===== config.mk =====
export PLATFORM = asap7
export DESIGN_NAME = servo_pwm_frame_gen
export DESIGN_NICKNAME = d
export VERILOG_FILES = /design/src/rtl/servo_pwm_frame_gen_pkg.sv /design/src/rtl/servo_frame_timer.sv /design/src/rtl/servo_pwm_frame_gen.sv
export SDC_FILE = /design/constraint.sdc
export NUM_CORES = 1
export LEC_CHECK = 0
export ABC_CLOCK_PERIOD_IN_PS = 1830
export BUFFER_PORTS_ARGS = -buffer_cell BUFx2_ASAP7_75t_R
export CELL_PAD_IN_SITES_DETAIL_PLACEMENT = 0
export CELL_PAD_IN_SITES_GLOBAL_PLACEMENT = 2
export CORE_MARGIN = 0.5
export CORE_UTILIZATION = 44
export CORNER = WC
export CTS_CLUSTER_DIAMETER = 50
export DETAILED_ROUTE_END_ITERATION = 10
export GPL_TIMING_DRIVEN = 0
export PLACE_DENSITY_LB_ADDON = 0.1
export SYNTH_ARGS = -nofsm -noshare
export SYNTH_HDL_FRONTEND = slang
export SYNTH_SLANG_ARGS = --single-unit

===== constraint.sdc =====
# times in ps, capacitances in fF
create_clock -name CLK -period 1830 [get_ports CLK]
set_input_delay 274.5 -clock CLK [delete_from_list [all_inputs] [get_ports CLK]]
set_output_delay 274.5 -clock CLK [all_outputs]
set_load 0.5 [all_outputs]

===== src/rtl/servo_pwm_frame_gen_pkg.sv =====
// Shared constants for the servo PWM chain: frame period, pulse limits, frame-index modulus
// and failsafe threshold. The modulator imports the same pulse constants.
package servo_pwm_frame_gen_pkg;

    localparam int unsigned CLK_RATE_DEF      = 100_000_000;
    localparam int unsigned FRAME_HZ_DEF      = 50;
    localparam int unsigned MIN_PULSE_DEF     = 100_000;
    localparam int unsigned MAX_PULSE_DEF     = 200_000;
    localparam int unsigned NEUTRAL_PULSE_DEF = 150_000;

    localparam int unsigned NUM_STATES      = 24;
    localparam int unsigned FAILSAFE_FRAMES = 10;

    localparam int unsigned CNT_W   = 21;
    localparam int unsigned PULSE_W = 21;
    localparam int unsigned STATE_W = 5;
    localparam int unsigned WD_W    = 4;

    // Width and run flag applied for one whole frame
    typedef struct packed {
        logic               run;
        logic [PULSE_W-1:0] width;
    } frame_cfg_t;

    function automatic int unsigned frame_period(input int unsigned clk_rate,
                                                 input int unsigned frame_hz);
        return clk_rate / frame_hz;
    endfunction

    function automatic logic [PULSE_W-1:0] clamp_pulse(input logic [PULSE_W-1:0] p,
                                                       input logic [PULSE_W-1:0] lo,
                                                       input logic [PULSE_W-1:0] hi);
        if (p < lo) return lo;
        if (p > hi) return hi;
        return p;
    endfunction

endpackage


===== src/rtl/servo_frame_timer.sv =====
// Free-running frame counter 0..PERIOD-1 with frame-start strobe, mid-frame and latch ticks.
module servo_frame_timer
    import servo_pwm_frame_gen_pkg::*;
#(
    parameter int unsigned PERIOD = 2_000_000
) (
    input  logic             clk_i,
    input  logic             rst_n_i,
    output logic [CNT_W-1:0] count_nxt_c_o,
    output logic             mid_tick_c_o,
    output logic             latch_tick_c_o,
    output logic             frame_start_o
);

    logic [CNT_W-1:0] count_q, count_d;
    logic             frame_start_q, frame_start_d;

    always_comb begin
        latch_tick_c_o = (count_q == CNT_W'(PERIOD - 1));
        mid_tick_c_o   = (count_q == CNT_W'(PERIOD / 2));
        count_d        = latch_tick_c_o ? '0 : count_q + CNT_W'(1);
        frame_start_d  = (count_d == '0);
    end

    always_ff @(posedge clk_i or negedge rst_n_i) begin
        if (!rst_n_i) begin
            count_q       <= '0;
            frame_start_q <= 1'b0;
        end else begin
            count_q       <= count_d;
            frame_start_q <= frame_start_d;
        end
    end

    assign count_nxt_c_o = count_d;
    assign frame_start_o = frame_start_q;

endmodule


===== src/rtl/servo_pwm_frame_gen.sv =====
// Servo frame generator: frame index to the modulator, per-frame width latch with clamp, PWM line.
// Optional frame watchdog forcing neutral output is built when PWM_FAILSAFE_EN is defined.
module servo_pwm_frame_gen
    import servo_pwm_frame_gen_pkg::*;
#(
    parameter int unsigned CLK_RATE      = CLK_RATE_DEF,
    parameter int unsigned FRAME_HZ      = FRAME_HZ_DEF,
    parameter int unsigned MIN_PULSE     = MIN_PULSE_DEF,
    parameter int unsigned MAX_PULSE     = MAX_PULSE_DEF,
    parameter int unsigned NEUTRAL_PULSE = NEUTRAL_PULSE_DEF
) (
    input  logic               CLK,
    input  logic               RST_N,
    input  logic               Enable,
    input  logic [PULSE_W-1:0] Pulse,
    output logic [STATE_W-1:0] State,
    output logic               PwmOut,
    output logic               FrameStart
`ifdef PWM_FAILSAFE_EN
    ,
    input  logic               Kick
`endif
);

    localparam int unsigned PERIOD = frame_period(CLK_RATE, FRAME_HZ);

    logic [CNT_W-1:0]   count_nxt;
    logic               mid_tick;
    logic               latch_tick;

    frame_cfg_t         cfg_q, cfg_d, cfg_req;
    logic [STATE_W-1:0] state_q, state_d;
    logic               pwm_q, pwm_d;

    servo_frame_timer #(
        .PERIOD (PERIOD)
    ) u_timer (
        .clk_i          (CLK),
        .rst_n_i        (RST_N),
        .count_nxt_c_o  (count_nxt),
        .mid_tick_c_o   (mid_tick),
        .latch_tick_c_o (latch_tick),
        .frame_start_o  (FrameStart)
    );

`ifdef PWM_FAILSAFE_EN
    logic [WD_W-1:0] wd_q, wd_d, wd_inc;
    logic            kick_seen_q, kick_seen_d;
`endif

    always_comb begin
        cfg_d       = cfg_q;
        state_d     = state_q;
        cfg_req.run   = Enable;
        cfg_req.width = clamp_pulse(Pulse, PULSE_W'(MIN_PULSE), PULSE_W'(MAX_PULSE));

        // Mid-frame index advance gives the modulator half a frame to settle
        if (mid_tick) begin
            state_d = (state_q == STATE_W'(NUM_STATES - 1)) ? '0 : state_q + STATE_W'(1);
        end

`ifdef PWM_FAILSAFE_EN
        wd_d        = wd_q;
        kick_seen_d = kick_seen_q | Kick;
        wd_inc      = (wd_q == '1) ? wd_q : wd_q + WD_W'(1);
        if (Kick) begin
            wd_d = '0;
        end
        if (latch_tick) begin
            kick_seen_d = 1'b0;
            if (kick_seen_q || Kick) begin
                wd_d  = '0;
                cfg_d = cfg_req;
            end else begin
                wd_d = wd_inc;
                // Lost heartbeat: hold motors at neutral until navigation kicks again
                if (wd_inc >= WD_W'(FAILSAFE_FRAMES)) begin
                    cfg_d.run   = 1'b1;
                    cfg_d.width = PULSE_W'(NEUTRAL_PULSE);
                end else begin
                    cfg_d = cfg_req;
                end
            end
        end
`else
        if (latch_tick) begin
            cfg_d = cfg_req;
        end
`endif

        // Evaluated against next-cycle counter/config so the high time starts on counter 0
        pwm_d = cfg_d.run && (count_nxt < cfg_d.width);
    end

    always_ff @(posedge CLK or negedge RST_N) begin
        if (!RST_N) begin
            cfg_q.run   <= 1'b0;
            cfg_q.width <= PULSE_W'(NEUTRAL_PULSE);
            state_q     <= '0;
            pwm_q       <= 1'b0;
        end else begin
            cfg_q       <= cfg_d;
            state_q     <= state_d;
            pwm_q       <= pwm_d;
        end
    end

`ifdef PWM_FAILSAFE_EN
    always_ff @(posedge CLK or negedge RST_N) begin
        if (!RST_N) begin
            wd_q        <= '0;
            kick_seen_q <= 1'b0;
        end else begin
            wd_q        <= wd_d;
            kick_seen_q <= kick_seen_d;
        end
    end
`endif

    assign State  = state_q;
    assign PwmOut = pwm_q;

endmodule


==> results.yml, run 1 <==
outcome:
  status: "complete, no violations"
drt:
  dr.pass1.iters: 3
  ant_nets: 0
  vias: 3193
  viasPerCell: 6.57
  detail_route.iter0.violations: 108
  drc: 0
  routedWlPerCell_um: 1.85
  wl_um: 901
synthesis:
  synth_comb_area_leader: "simple AND/OR/NAND/NOR gates"
  synth_xor_area_share_pct: 8.18
  yosys.area.top_type: "DFFASRHQNx1"
  synthAdderAreaFrac_pct: 1.15
  syn_area_um2: 45.8
  synth_area_leaders: "DFFASRHQNx1 (41%), INVx1 (4.3%), XNOR2x2 (4.2%), AO21x1 (3.4%), OR3x1 (3.4%)"
  synth_compound_area_share_pct: 16.0
  synth_top_area_share_pct: 41.4
  synthTopCellsByCount: "DFFASRHQNx1 (50), INVx1 (45), AO21x1 (18), OR3x1 (18), NAND2x1 (17)"
  syn_inst: 325
  ys_ff_latch: 50
  synth-main-ff-cell: "DFFASRHQNx1"
  synthSimpleGateAreaFrac_pct: 26.2
  ys_types: 40
  avgSynthCellArea_um2: 0.141
  synth.most_common_cell: "DFFASRHQNx1"
  synth-warning-count: 1
  ys_seq_area_share_pct: 41.4
  synthArstFlopShare_pct: 100
critical_path:
  cp_max_fo: 6
  critPathRequiredTime_ps: 1920
  arrival_ps: 859
  critPathMaxStageDelay_ps: 77
  timing.critical_path.buf_inv: 2
  worstSetupStartpointType: "primary input"
  cp_top_family: "simple AND/OR/NAND/NOR gates"
  r2r_slack_ps: 1069
  crit_type: "in2reg"
  cp_common_cell: "BUFx2"
  path_cells: "BUFx2 -> AND2x2 -> AND5x1 -> AO221x1 -> AND4x1 -> AO22x1 -> BUFx2 -> XNOR2x2 -> OR4x1 -> OR5x1 -> AO31x2 -> AND3x2"
  end_kind: "flip-flop"
  critPathSlowestCell: "AND4x1"
global_route:
  use_m3_pct: 18.1
  grt_pass1_vias: 2959
  track_usage_pct: 9.22
  m2_usage_pct: 23.3
  grt_pass1_wl_um: 1440
  grt-ovfl-total: 0
  grt_max_degree: 27
  grt_use_m4_pct: 1.89
  busiest_layer: "M2"
layout:
  areaGrowthSynthToFinish_pct: 16.2
  n_fill_cell: 587
  stdcell_count: 486
  final_nets: 436
  multi_input_area_um2: 23.6
  stdcell_area_um2: 53.2
  diodes: 0
  drive_above_1_share_pct: 28.9
  ff_latch_area_um2: 19.0
power_and_ir_drop:
  power_mw: 0.0308
  powerDensity_mw_per_mm2: 580
  ir_drop_v: 0.000266
  p_leak_nw: 606
floorplanning:
  die_x_um: 11.2
  start_util_pct: 45.1
  dieArea_um2: 125
  rows: 37
  core_area_um2: 101
  boundaryPins: 31
  die_y_um: 11.2
clocking:
  numCtsBuffers: 5
  cts_root_buf: "BUFx2"
  cts_tree: "done"
  clkTransAtPathRegs_ps: 72
  clock_tree.buffer_depth: 2
  cts-hold-fix-buffers: 0
  postCtsSetupBuffers: 0
  cts_resized: 0
  clkLatencyLatePin_ps: 88
  clock_sinks: 50
  cts-htree-levels: 2
timing:
  relSlewSlack_pct: 56.6
  rsz0062_at_grt: "no"
  fin_skew_ps: 10.9
  finalSetupViolations: 0
  period_needed_ps: 768
  fin_setup_tns_ps: 0
  timing_max_transition_violations_final: 0
  finalCritPeriodShare_pct: 42.0
  layout_setup_ws_ps: 1062
  fmax_ghz: 1.30
  hold_viol: 0
  worst_pin_slew_ps: 139
placement:
  post-place-ws_ps: 958
  gp_congestion: 0.551
  dpl.hpwl_um: 704
  placed_area_um2: 52.6
  dp_cells: 479
  port-buffer-count: 30
worst_hold_path:
  min_path_type: "reg2reg"
run:
  drv_cap: 0
==> sequential cells by signal, summed over array words and instances, names as in the netlist <==
name	flops
cfg_q	22
u_timer.count_q	21
State	5
PwmOut	1
u_timer.frame_start_o	1
==> layout make-up <==
type / count / area share (%)
Buffer: 14 / 2.30
Clock inverter: 1 / 0.137
Tap cell: 74 / 4.05
Inverter: 45 / 3.70
Tie cell: 50 / 4.11
Sequential cell: 50 / 35.6
Timing Repair Buffer: 31 / 4.74
Multi-Input combinational cell: 215 / 44.3
Clock buffer: 6 / 1.01
==> through the flow <==
stage               utilization (%)  hold WS [ps]
floorplan                         -          81.2
global placement               51.5          85.7
detailed placement             51.9          87.1
CTS                            52.5          86.8
global route                   52.5          89.5
finish                         52.5          86.1
==> worst reg2reg max path: cells and delay by family, from the launching register on <==
| family | cells | stage delay [ps] |
|---|---|---|
| flops | 1 | 108 |
| simple gates | 7 | 384 |
| compound gates | 2 | 93 |
| buf+inv | 3 | 155 |
==> metal layers <==
layer,vias up,wire [µm]
M5,0,11
M1,1242,-
M4,13,50
M7,-,0
M6,0,0
M3,127,438
M2,1811,400
==> path summary, 6_finish.rpt <==
| path | start | end | cells past startpoint |
|---|---|---|---|
| worst min register to register | cfg_q[11]$_DFF_PN1_ | cfg_q[11]$_DFF_PN1_ | 1 |
| max in group asynchronous | RST_N | cfg_q[7]$_DFF_PN1_ | 2 |
| worst max register to register | u_timer.count_q[1]$_DFF_PN0_ | PwmOut$_DFF_PN0_ | 12 |
| worst min-delay path | cfg_q[11]$_DFF_PN1_ | cfg_q[11]$_DFF_PN1_ | 1 |
| worst max-delay path | Pulse[11] | PwmOut$_DFF_PN0_ | 12 |
| min in group asynchronous | RST_N | cfg_q[10]$_DFF_PN0_ | 1 |
==> power breakdown <==
group          internal (mW)  switching (mW)
logic                0.00111         0.00213
registers             0.0153               0
clock network        0.00384         0.00784
total                 0.0203         0.00997
==> logic make-up (layout without fill, tap and decap cells) <==
family	after synthesis	count (layout)
AOI/OAI and AO/OA	63	63
xor gates and xnor gates	23	23
adders and majority gates	4	4
buffers and inverters	59	97
DFF	50	50
other	1	50
and+or+nand+nor	125	125
==> layout by cell type (no fill, tap or decap), types with 2 or more instances in the layout <==
master and n:
TIEHIx1 50, OA211x2 5, OAI21x1 8, OA21x2 10, XNOR2x1 4, NOR3x1 4, XOR2x2 7, INVx1 45
DFFASRHQNx1 50, MAJx2 4, BUFx3 5, AO221x1 6, OR4x1 8, OAI22x1 3, NOR2x1 15, AOI21x1 3
AND3x2 2, AND3x1 13, AO21x1 18, AND2x2 13, NAND2x1 17, BUFx2 42, AO22x1 3, AO32x1 2
XNOR2x2 12, OR2x2 9, OR5x1 4, OR3x1 18, BUFx6f 2, AND5x1 6, AND4x1 12
Power figures use the tool's default switching activity.
==> inputs of run 2 (changes only) <==
ABC_AREA = 1   (was unset)
ABC_CLOCK_PERIOD_IN_PS = 760   (was 1830)
CORE_UTILIZATION = 41   (was 44)
clock period = 760 ps   (was 1830 ps; I/O delays follow)
==> run 2 against run 1 <==
Synthesized cell count rose by 28%. Core utilization fell by 4.5 points. Non-clock buffer count fell by 9. Total power rose to 2.8 times the previous value. Critical path type is now reg2reg. Final cell count rose by 21%. Hold slack got worse by 68 ps. Sequential power rose to 2.6 times the previous value. Clock-buffer cell count did not move. Clock skew fell by 4.8 ps.
==> results.yml, run 2 <==
layout:
  regMostFlops: "cfg_q"
  final_cell_mix: "INVx1 (63), NOR2x1 (55), NAND2x1 (54), DFFASRHQNx1 (50), TIEHIx1 (50)"
  drive_above_1_share_pct: 23.2
  diodes: 0
  final_common_cell: "INVx1"
  largest_register_ffs: 22
  final_nets: 527
  n_fill_cell: 734
  areaGrowthSynthToFinish_pct: 14.9
critical_path:
  timing.critical_path.buf_inv: 3
  cp_top_family: "simple AND/OR/NAND/NOR gates"
  critPathMaxStageDelay_ps: 119
  end_kind: "flip-flop"
  cp_max_fo: 10
  crit_type: "reg2reg"
  cp_common_cell: "NOR2x1"
  cp_num_cells: 14
  worstSetupStartpointType: "flip-flop"
  critPathSlowestCell: "DFFASRHQNx1"
  path_cells: "INVx1 -> NOR2x1 -> NAND2x1 -> NOR2x1 -> NAND3x2 -> INVx4 -> BUFx3 -> NOR2x1 -> XNOR2x2 -> NAND2x1 -> NOR2x1 -> NAND2x1 -> NOR3x1 -> NOR2x2"
  arrival_ps: 705
  critPathRequiredTime_ps: 820
  rr_worst_depth: 14
timing:
  hold_viol: 0
  timing.hold.ws_ps: 18.1
  rsz0062_at_grt: "no"
  period_needed_ps: 645
  layout_setup_ws_ps: 115
  fin_skew_ps: 6.12
  relSlewSlack_pct: 49.1
  finalSetupViolations: 0
  fmax_ghz: 1.55
  fin_setup_tns_ps: 0
  worst_pin_slew_ps: 163
  finalCritPeriodShare_pct: 84.8
  timing_max_transition_violations_final: 0
global_route:
  grt-ovfl-total: 0
  grt_max_degree: 22
  grt_use_m4_pct: 2.31
  m2_usage_pct: 20.1
  grt_pass1_wl_um: 1560
  busiest_layer: "M2"
  grt_pass1_vias: 3214
  use_m3_pct: 15.8
  track_usage_pct: 8.15
placement:
  dpl.hpwl_um: 791
  gp_congestion: 0.524
  post-place-ws_ps: 106
  port-buffer-count: 29
clocking:
  cts-htree-levels: 2
  clkTransAtPathRegs_ps: 41
  clkLatencyLatePin_ps: 87
  numCtsBuffers: 5
  cts_resized: 0
  clock_sinks: 50
  postCtsSetupBuffers: 0
  clock_tree.buffer_depth: 2
  cts-hold-fix-buffers: 0
  cts_tree: "done"
  cts_root_buf: "BUFx4"
synthesis:
  ys_types: 29
  ys_seq_area_share_pct: 34.9
  synth.most_common_cell: "INVx1"
  synthArstFlopShare_pct: 100
  synth-main-ff-cell: "DFFASRHQNx1"
  synth-warning-count: 1
  avgSynthCellArea_um2: 0.130
  syn_inst: 416
  ys_ff_latch: 50
  yosys.area.top_type: "DFFASRHQNx1"
  synthTopCellsByCount: "INVx1 (63), NOR2x1 (55), NAND2x1 (54), DFFASRHQNx1 (50), OAI21x1 (42)"
  synth_area_leaders: "DFFASRHQNx1 (35%), OAI21x1 (9.0%), NOR2x1 (8.9%), NAND2x1 (8.7%), AOI21x1 (7.1%)"
  syn_area_um2: 54.2
  synth_top_area_share_pct: 34.9
power_and_ir_drop:
  ir_drop_v: 0.000789
  power_mw: 0.0860
  powerDensity_mw_per_mm2: 1380
  p_leak_nw: 683
floorplanning:
  die_y_um: 12.5
  dieArea_um2: 156
  boundaryPins: 31
  start_util_pct: 41.8
  rows: 42
  core_area_um2: 130
  die_x_um: 12.5
drt:
  detail_route.iter0.violations: 27
  viasPerCell: 5.81
  wl_um: 938
  dr.pass1.iters: 2
  routedWlPerCell_um: 1.60
  vias: 3416
  drc: 0
  ant_nets: 0
run:
  drv_cap: 0
outcome:
  status: "complete, no violations"
worst_hold_path:
  min_path_type: "in2async"
==> run 2: metal layers <==
| metal | part of all wire (%) | wire length, µm |
|---|---|---|
| M2 | 45 | 423 |
| M5 | 1.4 | 13 |
| M4 | 5.1 | 48 |
| M7 | 0 | 0 |
| M3 | 48 | 453 |
| M6 | 0 | 0 |
==> run 2: final cells by class <==
cell class | count | area, µm² | area share, %
Tie cell | 50 | 2.19 | 3.51
Clock buffer | 6 | 0.685 | 1.10
Inverter | 66 | 2.96 | 4.75
Timing Repair Buffer | 31 | 2.65 | 4.26
Multi-Input combinational cell | 294 | 31.9 | 51.1
Sequential cell | 50 | 19.0 | 30.4
Buffer | 5 | 0.423 | 0.679
Clock inverter | 2 | 0.146 | 0.234
Tap cell | 84 | 2.45 | 3.93
==> run 2: path summary, 6_finish.rpt <==
kind                       slack [ps]                          start                   to
setup / recovery                  115  u_timer.count_q[14]$_DFF_PN0_     PwmOut$_DFF_PN0_
hold / removal                     18                          RST_N  cfg_q[19]$_DFF_PN0_
setup reg to reg                  115  u_timer.count_q[14]$_DFF_PN0_     PwmOut$_DFF_PN0_
hold reg to reg                    85            cfg_q[17]$_DFF_PN1_  cfg_q[17]$_DFF_PN1_
max in group asynchronous         609                          RST_N   cfg_q[5]$_DFF_PN1_
min in group CLK                   57                       Pulse[3]   cfg_q[3]$_DFF_PN0_
==> run 2: report_power, final <==
group / switching [mW] / leakage (nW) / internal, mW / total, mW
clock: 0.0197 / 13.7 / 0.0137 / 0.0334
combinational: 0.00780 / 558 / 0.00422 / 0.0126
sequential: 0.0000957 / 111 / 0.0398 / 0.0400
total: 0.0276 / 683 / 0.0577 / 0.0860
==> run 2: metrics by stage <==
step / std cells / utilization (%) / area, µm²
2_1_floorplan: 465 / - / 56.4
3_3_place_gp: 578 / 46.9 / 60.9
5_1_grt: 588 / 48.0 / 62.3
6_report: 588 / 48.0 / 62.3
3_5_place_dp: 580 / 47.4 / 61.5
4_1_cts: 588 / 48.0 / 62.3
==> run 2: cells by family after synthesis <==
group / after synthesis / share of synthesized area (%)
flops: 50 / 34.9
xor+xnor: 26 / 7.74
simple gates: 183 / 33.1
buf+inv: 71 / 6.24
other cells: 1 / 0.0806
compound gates: 85 / 17.9
==> inputs of run 3 (changes only) <==
ABC_CLOCK_PERIOD_IN_PS = 675   (was 760)
clock period = 675 ps   (was 760 ps; I/O delays follow)
==> run 3 against run 2 <==
Clock skew is 0.28 ps lower. Final cell count is 1.0% higher. Core utilization is 0.34 points higher. Critical path type unchanged. Largest cell class unchanged. Largest power group unchanged. Hold slack improved by 9.8 ps.
==> results.yml, run 3 (same netlist as run 2, synthesis figures left out) <==
global_route:
  track_usage_pct: 8.15
  grt_pass1_wl_um: 1560
  grt-ovfl-total: 0
  grt_pass1_vias: 3214
  grt_max_degree: 22
drt:
  routedWlPerCell_um: 1.60
  viasPerCell: 5.84
  dr.pass1.iters: 4
  detail_route.iter0.violations: 35
  wl_um: 948
  drc: 0
  ant_nets: 0
  vias: 3471
clocking:
  cts_root_buf: "BUFx4"
  clkTransAtPathRegs_ps: 42
  clock_sinks: 50
  cts_tree: "done"
  clock_tree.buffer_depth: 2
  numCtsBuffers: 5
  clkLatencyLatePin_ps: 87
  cts-htree-levels: 2
  cts_resized: 0
layout:
  final_util_pct: 48.3
  final_common_cell: "INVx1"
  largest_register_ffs: 22
  n_fill_cell: 738
  diodes: 0
  areaGrowthSynthToFinish_pct: 15.7
  drive_above_1_share_pct: 24.1
  final_cell_mix: "INVx1 (63), NOR2x1 (55), NAND2x1 (54), DFFASRHQNx1 (50), TIEHIx1 (50)"
  regMostFlops: "cfg_q"
  final_nets: 533
outcome:
  status: "complete, no violations"
floorplanning:
  boundaryPins: 31
  start_util_pct: 41.8
  dieArea_um2: 156
  die_y_um: 12.5
  die_x_um: 12.5
  rows: 42
  core_area_um2: 130
timing:
  finalCritPeriodShare_pct: 95.5
  fmax_ghz: 1.55
  hold_viol: 0
  rsz0062_at_grt: "no"
  period_needed_ps: 645
  timing_max_transition_violations_final: 0
  layout_setup_ws_ps: 30.3
  finalSetupViolations: 0
  fin_skew_ps: 5.84
  relSlewSlack_pct: 47.6
  fin_setup_tns_ps: 0
  worst_pin_slew_ps: 168
power_and_ir_drop:
  p_leak_nw: 692
  powerDensity_mw_per_mm2: 1550
  swShare_pct: 32.3
  power_mw: 0.0970
  seqPwrFrac_pct: 46.4
  p_clk_share_pct: 39.0
  p_int_mw: 0.0650
  combPwrFrac_pct: 14.6
  ir_drop_v: 0.000888
  power.switching_mw: 0.0313
critical_path:
  cp_max_fo: 10
  crit_type: "reg2reg"
  end_kind: "flip-flop"
  arrival_ps: 709
  critPathRequiredTime_ps: 739
  worstSetupStartpointType: "flip-flop"
  rr_worst_depth: 13
placement:
  post-place-ws_ps: 22.6
  gp_congestion: 0.524
  dpl.hpwl_um: 791
  port-buffer-count: 29
run:
  drv_cap: 0
worst_hold_path:
  min_path_type: "in2async"
## run 3: cell count changes in the layout (fill, tap and decap cells not counted)
| cell | delta |
|---|---|
| BUFx2 | +6 |
## run 3: repair_timing
action,in CTS,in global routing
hold buffers,0,1
setup buffers,0,5
endpoints found under the hold margin,0,3
endpoints found under the setup margin,0,1
## run 3: layout make-up
cell class	count	area (µm²)	area share (%)
well taps	84	2.45	3.90
flip-flops and latches	50	19.0	30.2
clock buffers	6	0.685	1.09
plain buffers	5	0.423	0.674
repair buffers	37	3.09	4.93
tie cells	50	2.19	3.49
clock inverters	2	0.146	0.232
inverters	66	2.96	4.72
multi-input cells	294	31.9	50.8
## run 3: power groups by stage
stage,clock network [mW],registers (mW),logic (mW)
6_report,0.0378,0.0450,0.0142
5_1_grt,0.0410,0.0450,0.0151
4_1_cts,0.0391,0.0450,0.0141
3_5_place_dp,0,0.0465,0.0141
3_3_place_gp,0,0.0465,0.0133
2_1_floorplan,0,0.0465,0.00831
## run 3: stage by stage
step / hold WS (ps) / instance area [µm²] / cells
final: 27.9 / 62.8 / 594
after CTS: 1.98 / 62.3 / 588
after global placement: 86.2 / 60.9 / 578
after floorplan: 58.4 / 56.4 / 465
after global routing: 21.6 / 62.8 / 594
after detailed placement: 87.3 / 61.5 / 580
## run 3: final timing paths
path | startpoint | to | slack, ps
worst min-delay path | RST_N | cfg_q[19]$_DFF_PN0_ | 28
worst max-delay path | u_timer.count_q[0]$_DFF_PN0_ | PwmOut$_DFF_PN0_ | 30
max in group asynchronous | RST_N | cfg_q[5]$_DFF_PN1_ | 513
worst min register to register | cfg_q[17]$_DFF_PN1_ | cfg_q[17]$_DFF_PN1_ | 86
worst max register to register | u_timer.count_q[0]$_DFF_PN0_ | PwmOut$_DFF_PN0_ | 30
min in group CLK | Pulse[3] | cfg_q[3]$_DFF_PN0_ | 44
## run 3: worst max-delay path, cell delays in order, from the launching register on
cell and delay, ps:
DFFASRHQNx1 116, NOR2x2 40, NAND2x2 32, NOR2x2 45, NAND3x2 59, INVx4 31
BUFx3 50, NOR2x1 37, XNOR2x2 64, NAND2x1 22, NOR2x1 25, NAND2x1 40
NOR3x1 38, NOR2x2 17
## run 3: metal layers
layer	wire [µm]	up-vias	track usage, %
M1	-	1436	-
M2	426	1923	20.1
M3	458	96	15.8
M4	49	16	2.31
M5	13	0	1.71
M6	0	0	0
M7	0	-	0
